### config.mk
export PLATFORM = asap7
export DESIGN_NAME = maxnet_iter_ctrl_flat
export DESIGN_NICKNAME = d
export VERILOG_FILES = /design/src/rtl/maxnet_pkg.sv /design/src/rtl/maxnet_iter_ctrl_if.sv /design/src/rtl/nonzero_encoder.sv /design/src/rtl/maxnet_iter_ctrl.sv /design/src/flat_wrapper.sv
export SDC_FILE = /design/constraint.sdc
export NUM_CORES = 1
export LEC_CHECK = 0
export ABC_AREA = 1
export BUFFER_PORTS_ARGS = -buffer_cell BUFx4_ASAP7_75t_R
export CAP_MARGIN = 20
export CORE_AREA = 1.2 1.2 18.9 19.1
export CORNER = BC
export DETAILED_ROUTE_END_ITERATION = 10
export DIE_AREA = 0 0 20.1 20.3
export PLACE_DENSITY = 0.86
export REMOVE_ABC_BUFFERS = 1
export SYNTH_ARGS = -nofsm -noshare
export SYNTH_HDL_FRONTEND = slang
export SYNTH_SLANG_ARGS = --single-unit
### constraint.sdc
# times in ps, capacitances in fF
create_clock -name clk -period 230 [get_ports clk]
set_clock_uncertainty 5 [all_clocks]
set_input_delay 57.5 -clock clk [delete_from_list [all_inputs] [get_ports clk]]
set_output_delay 57.5 -clock clk [all_outputs]
set_load 1 [all_outputs]
### src/rtl/maxnet_pkg.sv
// Shared widths and FSM encoding for the MAXNET iteration controller.
package maxnet_pkg;

   localparam int unsigned FP_WIDTH = 32;
   localparam int unsigned N_PU     = 4;
   localparam int unsigned NZ_W     = 3;
   localparam int unsigned IDX_W    = 2;
   localparam int unsigned ITER_W   = 8;

   typedef enum logic [1:0] {
      ST_IDLE = 2'd0,
      ST_WAIT = 2'd1,
      ST_EVAL = 2'd2,
      ST_DONE = 2'd3
   } state_t;

endpackage

### src/rtl/maxnet_iter_ctrl_if.sv
// PU-side bus: activation vector out to the four PUs, ReLU results and zero flags back.
interface maxnet_iter_ctrl_if;
   import maxnet_pkg::*;

   logic [FP_WIDTH-1:0] x_0, x_1, x_2, x_3;
   logic [FP_WIDTH-1:0] pu_out_0, pu_out_1, pu_out_2, pu_out_3;
   logic                zero_0, zero_1, zero_2, zero_3;

   modport master (
      output x_0, x_1, x_2, x_3,
      input  pu_out_0, pu_out_1, pu_out_2, pu_out_3,
      input  zero_0, zero_1, zero_2, zero_3
   );

   modport slave (
      input  x_0, x_1, x_2, x_3,
      output pu_out_0, pu_out_1, pu_out_2, pu_out_3,
      output zero_0, zero_1, zero_2, zero_3
   );

endinterface

### src/rtl/nonzero_encoder.sv
// Counts PUs with a nonzero output and reports the lowest such index.
module nonzero_encoder
   import maxnet_pkg::*;
(
   input  logic [N_PU-1:0]  zero,
   output logic [NZ_W-1:0]  nz,
   output logic [IDX_W-1:0] win_idx
);

   // Scan high-to-low so the last hit is the lowest nonzero index.
   always_comb begin
      nz      = '0;
      win_idx = '0;
      for (int i = N_PU - 1; i >= 0; i--) begin
         if (!zero[i]) begin
            nz      = nz + NZ_W'(1);
            win_idx = IDX_W'(i);
         end
      end
   end

endmodule

### src/rtl/maxnet_iter_ctrl.sv
// MAXNET competition controller: loads a vector, iterates it through the PUs
// until a single nonzero survives, everything dies, or the iteration limit hits.
module maxnet_iter_ctrl
   import maxnet_pkg::*;
#(
   parameter int unsigned PU_LATENCY = 2,
   parameter int unsigned MAX_ITER   = 255
)(
   input  logic                clk,
   input  logic                rst,
   input  logic                start,
   input  logic [FP_WIDTH-1:0] x_in_0,
   input  logic [FP_WIDTH-1:0] x_in_1,
   input  logic [FP_WIDTH-1:0] x_in_2,
   input  logic [FP_WIDTH-1:0] x_in_3,
   maxnet_iter_ctrl_if.master  pu,
   output logic                busy,
   output logic                done,
   output logic                no_winner,
   output logic [IDX_W-1:0]    winner,
   output logic [FP_WIDTH-1:0] max_value,
   output logic [ITER_W-1:0]   iter_count
);

   localparam int unsigned WAIT_W = (PU_LATENCY > 1) ? $clog2(PU_LATENCY) : 1;

   state_t              state_q, state_d;
   logic [WAIT_W-1:0]   wait_q, wait_d;
   logic [FP_WIDTH-1:0] x_q [N_PU];
   logic [FP_WIDTH-1:0] x_d [N_PU];
   logic [FP_WIDTH-1:0] pu_vec [N_PU];
   logic [N_PU-1:0]     zero_vec;
   logic [NZ_W-1:0]     nz;
   logic [IDX_W-1:0]    win_idx;
   logic                busy_d, done_d, no_winner_d;
   logic [IDX_W-1:0]    winner_d;
   logic [FP_WIDTH-1:0] max_value_d;
   logic [ITER_W-1:0]   iter_d;
   logic                at_limit;

   assign pu_vec[0] = pu.pu_out_0;
   assign pu_vec[1] = pu.pu_out_1;
   assign pu_vec[2] = pu.pu_out_2;
   assign pu_vec[3] = pu.pu_out_3;
   assign zero_vec  = {pu.zero_3, pu.zero_2, pu.zero_1, pu.zero_0};

   // X registers feed the PUs directly, no extra stage.
   assign pu.x_0 = x_q[0];
   assign pu.x_1 = x_q[1];
   assign pu.x_2 = x_q[2];
   assign pu.x_3 = x_q[3];

   nonzero_encoder u_nz_enc (
      .zero    (zero_vec),
      .nz      (nz),
      .win_idx (win_idx)
   );

   assign at_limit = ({1'b0, iter_count} + 9'd1) == 9'(MAX_ITER);

   always_comb begin
      state_d     = state_q;
      wait_d      = wait_q;
      x_d         = x_q;
      done_d      = done;
      no_winner_d = no_winner;
      winner_d    = winner;
      max_value_d = max_value;
      iter_d      = iter_count;
      unique case (state_q)
         ST_IDLE, ST_DONE: begin
            if (start) begin
               x_d         = '{x_in_0, x_in_1, x_in_2, x_in_3};
               iter_d      = '0;
               done_d      = 1'b0;
               no_winner_d = 1'b0;
               winner_d    = '0;
               max_value_d = '0;
               wait_d      = '0;
               state_d     = ST_WAIT;
            end
         end
         ST_WAIT: begin
            if (wait_q == WAIT_W'(PU_LATENCY - 1)) state_d = ST_EVAL;
            else                                   wait_d  = wait_q + WAIT_W'(1);
         end
         ST_EVAL: begin
            x_d    = pu_vec;
            iter_d = (iter_count == '1) ? iter_count : iter_count + ITER_W'(1);
            wait_d = '0;
            // A sole survivor wins even on the final permitted iteration.
            if (nz == NZ_W'(1)) begin
               state_d     = ST_DONE;
               done_d      = 1'b1;
               winner_d    = win_idx;
               max_value_d = pu_vec[win_idx];
            end else if (nz == '0 || at_limit) begin
               state_d     = ST_DONE;
               done_d      = 1'b1;
               no_winner_d = 1'b1;
               winner_d    = '0;
               max_value_d = '0;
            end else begin
               state_d     = ST_WAIT;
            end
         end
         default: state_d = ST_IDLE;
      endcase
      busy_d = (state_d == ST_WAIT) || (state_d == ST_EVAL);
   end

   always_ff @(posedge clk or negedge rst) begin
      if (!rst) begin
         state_q    <= ST_IDLE;
         wait_q     <= '0;
         x_q        <= '{default: '0};
         busy       <= 1'b0;
         done       <= 1'b0;
         no_winner  <= 1'b0;
         winner     <= '0;
         max_value  <= '0;
         iter_count <= '0;
      end else begin
         state_q    <= state_d;
         wait_q     <= wait_d;
         x_q        <= x_d;
         busy       <= busy_d;
         done       <= done_d;
         no_winner  <= no_winner_d;
         winner     <= winner_d;
         max_value  <= max_value_d;
         iter_count <= iter_d;
      end
   end

endmodule
### src/flat_wrapper.sv
// flat-port wrapper written by rule: the top's interface ports become plain ports
module maxnet_iter_ctrl_flat import maxnet_pkg::*;
#(
   parameter int unsigned PU_LATENCY = 2,
   parameter int unsigned MAX_ITER   = 255
)
  (clk, rst, start, x_in_0, x_in_1, x_in_2, x_in_3, busy, done, no_winner, winner, max_value, iter_count, pu_x_0, pu_x_1, pu_x_2, pu_x_3, pu_pu_out_0, pu_pu_out_1, pu_pu_out_2, pu_pu_out_3, pu_zero_0, pu_zero_1, pu_zero_2, pu_zero_3);
  maxnet_iter_ctrl_if pu_i ();
  input  logic clk;
  input  logic rst;
  input  logic start;
  input  logic [FP_WIDTH-1:0] x_in_0;
  input  logic [FP_WIDTH-1:0] x_in_1;
  input  logic [FP_WIDTH-1:0] x_in_2;
  input  logic [FP_WIDTH-1:0] x_in_3;
  output logic busy;
  output logic done;
  output logic no_winner;
  output logic [IDX_W-1:0] winner;
  output logic [FP_WIDTH-1:0] max_value;
  output logic [ITER_W-1:0] iter_count;
  output wire logic [$bits(pu_i.x_0)-1:0] pu_x_0;
  output wire logic [$bits(pu_i.x_1)-1:0] pu_x_1;
  output wire logic [$bits(pu_i.x_2)-1:0] pu_x_2;
  output wire logic [$bits(pu_i.x_3)-1:0] pu_x_3;
  input wire logic [$bits(pu_i.pu_out_0)-1:0] pu_pu_out_0;
  input wire logic [$bits(pu_i.pu_out_1)-1:0] pu_pu_out_1;
  input wire logic [$bits(pu_i.pu_out_2)-1:0] pu_pu_out_2;
  input wire logic [$bits(pu_i.pu_out_3)-1:0] pu_pu_out_3;
  input wire logic [$bits(pu_i.zero_0)-1:0] pu_zero_0;
  input wire logic [$bits(pu_i.zero_1)-1:0] pu_zero_1;
  input wire logic [$bits(pu_i.zero_2)-1:0] pu_zero_2;
  input wire logic [$bits(pu_i.zero_3)-1:0] pu_zero_3;
  assign pu_x_0 = pu_i.x_0;
  assign pu_x_1 = pu_i.x_1;
  assign pu_x_2 = pu_i.x_2;
  assign pu_x_3 = pu_i.x_3;
  assign pu_i.pu_out_0 = pu_pu_out_0;
  assign pu_i.pu_out_1 = pu_pu_out_1;
  assign pu_i.pu_out_2 = pu_pu_out_2;
  assign pu_i.pu_out_3 = pu_pu_out_3;
  assign pu_i.zero_0 = pu_zero_0;
  assign pu_i.zero_1 = pu_zero_1;
  assign pu_i.zero_2 = pu_zero_2;
  assign pu_i.zero_3 = pu_zero_3;
  maxnet_iter_ctrl #(.PU_LATENCY(PU_LATENCY), .MAX_ITER(MAX_ITER)) u_core (.clk(clk), .rst(rst), .start(start), .x_in_0(x_in_0), .x_in_1(x_in_1), .x_in_2(x_in_2), .x_in_3(x_in_3), .pu(pu_i), .busy(busy), .done(done), .no_winner(no_winner), .winner(winner), .max_value(max_value), .iter_count(iter_count));
endmodule
======== Word level (Yosys, flattened, before mapping) ========
Index checks and enable logic that the tools add are counted.
storage, ports and cells
  bits in registers ....................... 176
  bits of input ports ..................... 263
  output and inout port bits .............. 173
  logic and storage cells ................. 80
operators by class
  add/sub/neg operators ................... 6
  order comparisons ....................... 1
  eq/ne operators ......................... 13
  multiplexer cells ....................... 37
  bitwise logic cells ..................... 1
  reductions and logical operators ........ 10
operator list
  cell                   count
  $pmux W128 S2          1
  $mux W32               5
  $mux W128              1
  $bmux W32 S2           1
  $pmux W32 S2           1
  $mux W2                11
  $mux W8                2
  $pmux W8 S2            1
  $add A3 B1 Y3 const B  3
  $add A8 B1 Y9 const B  1
  $eq A9 B8 Y1 const B   1
  $mux W3                3
  $add A8 B1 Y8 const B  1
  $eq A8 B8 Y1 const B   1
  $eq A2 B2 Y1 const B   3
  $mux W1                6
  $ne A2 B2 Y1 const B   3
  $pmux W2 S3            1
  $reduce_and A3 Y1      2
  $eq A2 B1 Y1 const B   2
  $pmux W1 S2            2
  $pmux W2 S2            1
  $reduce_and A4 Y1      1
  $eq A3 B1 Y1 const B   1
  other kinds (12)       13

======== Longest topological paths before layout ========
Gate-level depths: netlist of the first run.
  word-level depth ........................ 14
  depth in mapped cells ................... 11
  depth with buffers taken out ............ 9

======== Hierarchy ========
Synthesis of the first run repeated with hierarchy kept, for this count alone.
unflattened totals
  cell total of the unflattened synthesis .. 1296
  area total of the unflattened synthesis .. 158.849 sq um
by module, submodules not included
  module            times used  cells an instance  area an instance (sq um)  seq. area each (sq um)
  maxnet_iter_ctrl  1           1282               157.362                   66.718
  nonzero_encoder   1           14                 1.487                     0.000

======== Worst setup path before layout of the first run ========
No wires, ideal clock.
  path kind ............................... input to register
  start point ............................. input start
  end point ............................... register u_core.max_value[10]
  library setup time ...................... 15.3 ps
  arrival ................................. 197.9 ps
  required time ........................... 209.7 ps
  setup slack ............................. 11.9 ps
  stages on the path ...................... 9
  path buffers ............................ 2
  path through ............................ INVx1 AND3x1 NOR2x1 OA21x2 BUFx3 INVx2 AOI21x1 BUFx6f OAI21x1
on the way
  word-level cells in the longest chain between the ends .. 2
ends and longest elaborated chain
  element                      line                     RTL
  start: declaration           flat_wrapper.sv:11       input logic start;
  $ne A2 B2 Y1 (no line)       n/a
  $reduce_and A3 Y1 (no line)  n/a
  end signal: assignment       maxnet_iter_ctrl.sv:131  max_value <= max_value_d;
  end: declaration             maxnet_iter_ctrl.sv:21   output logic [FP_WIDTH-1:0] max_value,
Every way passes these cells.
A chain may end at the register's enable or synchronous reset.

======== Worst setup path in the final report of the first run ========
  start point ............................. register u_core.state_q[0]
  end point ............................... register u_core.x_q (netlist bit u_core.pu.x_3[3])
on the way
  word-level cells in the longest chain between the ends .. 4
  elaborated cells on any way between the ends .. 8
  classes of those cells .................. eq/ne (3); mux (1); reduce/logical (4)
ends and longest elaborated chain
  element                                                              line                     RTL
  start: declaration                                                   maxnet_iter_ctrl.sv:27   state_t state_q, state_d;
  start signal: assignment                                             maxnet_iter_ctrl.sv:124  state_q <= state_d;
  $eq A2 B2 Y1 / $logic_not A2 Y1 (equally long branches)              maxnet_iter_ctrl.sv:70   unique case (state_q)
  $reduce_or A2 Y1                                                     maxnet_iter_ctrl.sv:70
  $ne A2 B2 Y1 (no line) / $reduce_bool A2 Y1 (equally long branches)  n/a
  $reduce_and A2 Y1 (no line)                                          n/a
  end signal: assignment                                               maxnet_iter_ctrl.sv:116  x_q <= '{default: '0};
  end signal: assignment                                               maxnet_iter_ctrl.sv:126  x_q <= x_d;
  end: declaration                                                     maxnet_iter_ctrl.sv:29   logic [FP_WIDTH-1:0] x_q [N_PU];
Parallel ways exist; a longest one is shown, timed or not.

==> impl_results.md, run 1 <==
- TritonCTS Buffers: 17
- RD Place Congestion: 0.584
- Worst r2r dst: u_core.pu.x_3[3]$_DFFE_PN0P_
- Chip Width: 20.1 um
- Crit Path Max Fanout: 66
- Fin crit share: 99.0%
- Multi-input logic area: 75.4 um2
- GR Layer Usage M2: 29.1%
- Worst slew pin tran: roughly 200 ps
- Diodes inserted: 0
- Slowest CP cell: DFFASRHQNx1
- Share of post-route cells with drive strength above 1: 30.8%
- Setup-failing EPs final: 0
- Max-cap viol count: 0
- Max H-tree Level: 4
- Total wire length: 4700 um
- CTS Sinks: 176
- Leading cell types in the layout, fill and taps excluded: BUFx4 (436), AO21x1 (257), INVx1 (237), DFFASRHQNx1 (176), TIEHIx1 (176)
- Hold Vio Cnt, Final: 0
- Status: complete, no violations
- Top-area cell type share of the netlist area: 41.6%
- Post-route cell area: 225 um2
- Most common cell after layout, fill and taps aside: BUFx4
- Arr. time, crit path: between 200 and 300 ps
- Pre-antenna DRT Iters: 4
- IO Count: about 440
- Synth-to-Final Area Change: 40.0%
- Dpl cells: 2004
- Fillcell total: between 1500 and 2000
- First-pass GRT wire length: 7080 um
- Synth Register Bits: 176
- FF+latch area: 66.7 um2
- GRT Max-Usage Layer: M2
- DR vias: around 14000
- Clock slew at reported path FFs: around 22 ps
- Worst Hold Class: input port to asynchronous set/reset pin
- Worst-Skew Late Latency: ~65 ps
- Iter 0 DRT Violations: 346
- Fmax: 4.39 GHz
- Root Driver: BUFx4
- Power consumption: 7.39 mW
- Synth Cell Area: 160 um2
- Remaining global-route overflow: 0
- Largest cells by area after synthesis: DFFASRHQNx1 (42%), AO21x1 (14%), NOR2x1 (8.6%)
- Worst VDD drop: between 9 and 10 mV
- Count of input and output buffers: 435
- Final min period: between 200 and 250 ps
- Post-synthesis sequential area ratio: 41.6%
- Reg-to-Reg Start: u_core.state_q[0]$_DFF_PN0_
- CP dominant cell by count: AO21x1
- CP Launch Type: flip-flop
- Crit path capture type: flip-flop
- Max Slew Vio Count: 0
- # DRC: 0
- RSZ-0062 raised after global routing: yes
- Crit-path cells: BUFx3 > BUFx6f > AND3x1 > AO21x1 > AO21x1
- Ys Warns: 1
- Vias in the first global route: between 10000 and 15000
- Origin of the worst setup path: u_core.state_q[0]$_DFF_PN0_
- Internal reg-to-reg setup slack: 2 ps
- Final std cells w/o fill: slightly above 2000
- GR Layer Usage M4: 6.78%
- Vias per inst: ~6.9
- Die Ht: 20.3 um
- Die area: 408 um2
- Cell Rows: 65
- PwrDens: 32900 nW/um2
- Cell area after placement: 217 um2
- Fin nets: 2167
- CP Class: flip-flop to flip-flop
- Largest net degree at the start of global routing: 67
- Leak pwr: about 110 nW
- Placement Setup Slack: -0.579 ps
- Final HPWL DP: 3650 um
- Routed Antenna Nets: 0
- Slowest Stage Delay on Critical Path: 50 ps
- Starting Density: 51.8%
- Average routed wire per standard cell: 2.29 um
- Cells on worst reg2reg path: 5
- M3 Resource Use GR: about a quarter
- CTS tree: done
- CTS max path bufs: 2
- Rel. slew slack: 36.2%
- Setup TNS: 0 ps
- Syn_area_per_cell: approximately 0.12 um2
- Fin worst setup slack: between 2 and 2.5 ps
- Post-synth top area cell: DFFASRHQNx1
- Syn Inst Count: 1293
- Core area: 310 um2
- WP data required: 274 ps
- Cell variety after synth: 27
- Gr usage total: between 10% and 20%
-- worst max-delay path, delay by kind of cell (launching register included) --
kind	cells	cell delay, ps
compound gates	2	27
buf+inv	2	33
flops	1	50
simple gates	1	34
-- Yosys cell counts (all sizes together) --
cell,number
INV,241
AND4,1
OA21,12
XOR2,4
NOR2,160
NAND3,2
DFFASRHQN,176
NAND2,12
OAI22,6
OAI21,102
AOI211,22
AO21,257
AOI21,37
OR4,2
OA22,1
AND2,12
TIEHI,1
XNOR2,1
BUF,100
AND3,144
-- what timing repair did --
action | 4_1_cts | 5_1_grt
setup buffers | 1 | 9
hold buffers | 1 | 0
gates resized for setup | 0 | 1
hold endpoints to repair | 5 | 0
setup endpoints to repair | 1 | 30
pin swaps | 0 | 0
-- per-stage QoR --
stage / hold WS [ps] / utilization [%]
final: 4.61 / 72.5
after global routing: 3.54 / 72.5
after CTS: 7.20 / 72.2
after detailed placement: 33.2 / 70.1
after global placement: 32.6 / 70.1
after floorplan: 31.2 / -
-- state kept, by name, summed over array words and instances (netlist names), 2 cells and up --
register           cells
u_core.iter_count      8
u_core.pu.x_3         32
u_core.pu.x_2         32
u_core.pu.x_0         32
u_core.max_value      32
u_core.pu.x_1         32
u_core.state_q         2
u_core.winner          2
-- where the power goes --
part	internal (mW)	switching (mW)	total, mW
logic	2.15	2.05	4.20
clock network	0.516	0.516	1.03
registers	1.77	0.376	2.15
total	4.44	2.94	7.39
-- per-layer routing --
layer | wire, um | vias to the layer above
M4 | 788 | 249
M3 | 2150 | 1320
M1 | - | 5212
M7 | 0 | -
M5 | 324 | 0
M6 | 0 | 0
M2 | 1440 | 7334
-- area by class of cell --
class                           instances  area share, %
Sequential cell                       176           29.7
Clock inverter                         13           1.09
Timing Repair Buffer                  517           24.1
Multi-Input combinational cell        775           33.6
Tap cell                              130           1.69
Tie cell                              176           3.43
Clock buffer                           19           1.71
Inverter                              241           4.74
-- worst max-delay path by stage --
| stage | to | slack [ps] | cells past startpoint |
|---|---|---|---|
| after floorplan | u_core.busy$_DFF_PN0_ | -623 | 7 |
| after global placement | u_core.max_value[25]$_DFFE_PN0P_ | -2 | 8 |
| after detailed placement | u_core.max_value[27]$_DFFE_PN0P_ | -0.6 | 8 |
| after CTS | iter_count[4] | 0.3 | 2 |
| after global routing | u_core.max_value[9]$_DFFE_PN0P_ | -2 | 10 |
| final | u_core.pu.x_3[3]$_DFFE_PN0P_ | 2 | 5 |
-- logic make-up after synthesis --
kind of cell           Yosys count  share of synthesized area [%]
buffers and inverters          341                           11.5
AND/OR/NAND/NOR                333                           18.5
flip-flops                     176                           41.6
AO/OA/AOI/OAI                  437                           27.9
XOR/XNOR                         5                          0.500
other                            1                         0.0273
(Power assumes the default switching activity.)
==> run 2: changes to the inputs <==
--- a/config.mk
+++ b/config.mk
@@ -8,11 +8,11 @@
 export ABC_AREA = 1
 export BUFFER_PORTS_ARGS = -buffer_cell BUFx4_ASAP7_75t_R
 export CAP_MARGIN = 20
-export CORE_AREA = 1.2 1.2 18.9 19.1
+export CORE_AREA = 1.2 1.2 21.4 21.6
 export CORNER = BC
 export DETAILED_ROUTE_END_ITERATION = 10
-export DIE_AREA = 0 0 20.1 20.3
-export PLACE_DENSITY = 0.86
+export DIE_AREA = 0 0 22.6 22.8
+export PLACE_DENSITY = 0.7
 export REMOVE_ABC_BUFFERS = 1
 export SYNTH_ARGS = -nofsm -noshare
 export SYNTH_HDL_FRONTEND = slang
==> run 2 against run 1 <==
  * Setup slack lost 3.7 ps
  * Clock power is essentially flat
  * Largest power group unchanged
  * Wire length grew 4.1%
  * Sequential power is essentially flat
  * Critical endpoint is now u_core.pu.x_3[11]$_DFFE_PN0P_
  * The flow now finishes with violations (setup timing)
  * Global-route usage shrank 2.4 points
  * Worst hold slack gained 7.2 ps
  * Non-clock buffer count grew 10
  * Utilization shrank 17 points
  * Maximum frequency shrank 1.6%
  * Die area grew 26%
==> impl_results.md, run 2 (synthesis results as in run 1) <==
- Status: complete, but fails checks
- Violated checks: setup timing
- Hold Vio Cnt, Final: 0 (unchanged)
- Slowest CP cell: DFFASRHQNx1
- Worst slew pin tran: 138 ps (-66.6 ps)
- Cell area after placement: 218 um2 (+0.49%)
- Die area: 515 um2 (+26%)
- Core area: 408 um2 (+32%)
- RD Place Congestion: 0.565 (-3.3%)
- PwrDens: 33200 nW/um2 (+0.84%)
- Final min period: 231 ps (+3.70 ps)
- CTS tree: done
- Max-cap viol count: 0 (unchanged)
- CP dominant cell by count: AO21x1
- CTS max path bufs: 2 (unchanged)
- Pre-antenna DRT Iters: 3 (-1)
- Average routed wire per standard cell: 2.36 um (+2.8%)
- Fin util: 55.3% (-17 points)
- Combinational power share: 57.5% (+0.6 points)
- Power consumption: 7.48 mW (+1.2%)
- Root Driver: BUFx4
- RSZ-0062 raised after global routing: yes
- First-pass GRT wire length: 7360 um (+4.0%)
- Diodes inserted: 0 (unchanged)
- Routed Antenna Nets: 0 (unchanged)
- Share of post-route cells with drive strength above 1: 31.1% (+0.32 points)
- Setup-failing EPs final: 5 (+5)
- Die Ht: 22.8 um (+12%)
- Clock slew at reported path FFs: 14 ps (-8 ps)
- DR vias: 14200 (+0.31%)
- Gr usage total: 11.2% (-2.4 points)
- Final HPWL DP: 3730 um (+2.2%)
- Chip Width: 22.6 um (+12%)
- Worst Hold Class: input port to asynchronous set/reset pin
- Fin nets: 2177 (+0.46%)
- Crit path capture type: flip-flop
- Crit-path cells: INVx2 > BUFx24 > BUFx16f > AND3x1 > AO21x1 > AO21x1
- Fin worst setup slack: -1.34 ps (-3.70 ps)
- Crit Path Max Fanout: 44 (-33%)
- Max Slew Vio Count: 0 (unchanged)
- Iter 0 DRT Violations: 302 (-13%)
- Max H-tree Level: 4 (unchanged)
- CP Launch Type: flip-flop
- CP Class: flip-flop to flip-flop
- Most common cell after layout, fill and taps aside: BUFx4
- Power Internal: 4.60 mW (+3.5%)
- Leading cell types in the layout, fill and taps excluded: BUFx4 (436), AO21x1 (257), INVx1 (235), DFFASRHQNx1 (176), TIEHIx1 (176)
- Remaining global-route overflow: 0 (unchanged)
- Psw: 2.88 mW (-2.3%)
- CTS Sinks: 176 (unchanged)
- Leak pwr: 116 nW (+1.1%)
- Clock power share: 13.7% (-0.3 points)
- Rel. slew slack: 57.0% (+21 points)
- Count of input and output buffers: 435 (unchanged)
- Vias per inst: 6.83 (-0.95%)
- Synth-to-Final Area Change: 40.5%
- Post-route cell area: 225 um2 (+0.38%)
- Worst VDD drop: 8.74 mV (-7.7%)
- Arr. time, crit path: 276 ps (+5 ps)
- Vias in the first global route: 13100 (+0.053%)
- Fmax: 4.32 GHz (-1.6%)
- Slowest Stage Delay on Critical Path: 46 ps (-4 ps)
- Total wire length: 4890 um (+4.1%)
- Fin crit share: 101% (+1.6 points)
- Hold WS: 11.8 ps (+7.15 ps)
- TritonCTS Buffers: 17 (unchanged)
- WP data required: 275 ps (about the same)
- Worst path bufs/invs: 3 (+1)
- CP delay by family, top: buffers and inverters
- Setup TNS: -3.46 ps (-3.46 ps)
- Sw Share: 38.5% (-1.4 points)
- Cell Rows: 75 (+15%)
- # DRC: 0 (unchanged)
- Sequential power share: 28.8% (-0.3 points)
- Worst-Skew Late Latency: 64 ps (about the same)
- Largest net degree at the start of global routing: 129 (+93%)
- Starting Density: 39.3% (-12 points)
- IO Count: 436 (unchanged)
run 2: changes by cell type in the layout (fill, tap and decap cells not counted), moves of 3 or more:
cell | previous run | this run
BUFx12 | 2 | 5
BUFx6f | 38 | 35
INVx5 | 3 | 0
BUFx2 | 1 | 4
CKINVDCx6p67 | 4 | 0
INVx4 | 5 | 2
BUFx3 | 42 | 50
run 2: stage by stage:
step	instances	worst slack, ps
6_report	2073	-1.34
5_1_grt	2073	-3.13
3_3_place_gp	2030	-1.01
3_5_place_dp	2030	-1.39
4_1_cts	2061	1.20
2_1_floorplan	1368	-623
run 2: worst reg2reg max path, delay by kind of cell, from the launching register on:
kind / cells / stage delay (ps)
compound gates: 2 / 25
buf+inv: 3 / 87
simple gates: 1 / 53
flops: 1 / 46
run 2: path summary, 6_finish.rpt:
kind | from | slack (ps) | cells after the start | endpoint
setup / recovery | u_core.state_q[1]$_DFF_PN0_ | -1 | 6 | u_core.pu.x_3[11]$_DFFE_PN0P_
hold / removal | rst | 12 | 3 | u_core.pu.x_1[2]$_DFFE_PN0P_
setup reg to reg | u_core.state_q[1]$_DFF_PN0_ | -1 | 6 | u_core.pu.x_3[11]$_DFFE_PN0P_
hold reg to reg | u_core.iter_count[6]$_DFFE_PN0P_ | 33 | 1 | u_core.iter_count[6]$_DFFE_PN0P_
max in group asynchronous | rst | 122 | 4 | u_core.no_winner$_DFFE_PN0P_
min in group clk | x_in_1[4] | 16 | 3 | u_core.pu.x_1[4]$_DFFE_PN0P_
run 2: repair_timing:
item	4_1_cts	5_1_grt
pin swaps	0	50
setup buffers	2	9
gates resized for setup	0	8
endpoints found under the setup margin	2	138
hold buffers	1	1
endpoints found under the hold margin	9	2
cloned	0	2
run 2: per-layer routing:
metal  wire (um)  vias to the layer above  GRT usage, %
M6             0                        0             0
M3          2170                     1059          20.2
M2          1760                     7611          25.4
M5           295                        2          4.72
M7             0                        -             0
M1             -                     5228             -
M4           661                      259          5.48
run 2: power groups by stage:
stage          sequential (mW)  combinational, mW  clock, mW
6_report                  2.15               4.30       1.03
5_1_grt                   2.18               4.50       1.07
4_1_cts                   2.15               4.22       1.04
3_5_place_dp              2.17               4.21          0
3_3_place_gp              2.17               4.18          0
2_1_floorplan             2.12               2.10          0
run 2: layout make-up:
| type | count | area, um2 |
|---|---|---|
| clock buffer | 25 | 4.86 |
| multi-input combinational | 775 | 75.4 |
| timing repair buffer | 527 | 55.5 |
| sequential | 176 | 66.7 |
| fill | 2273 | 182 |
| tie | 176 | 7.70 |
| tap | 150 | 4.37 |
| clock inverter | 3 | 0.233 |
| inverter | 241 | 10.7 |
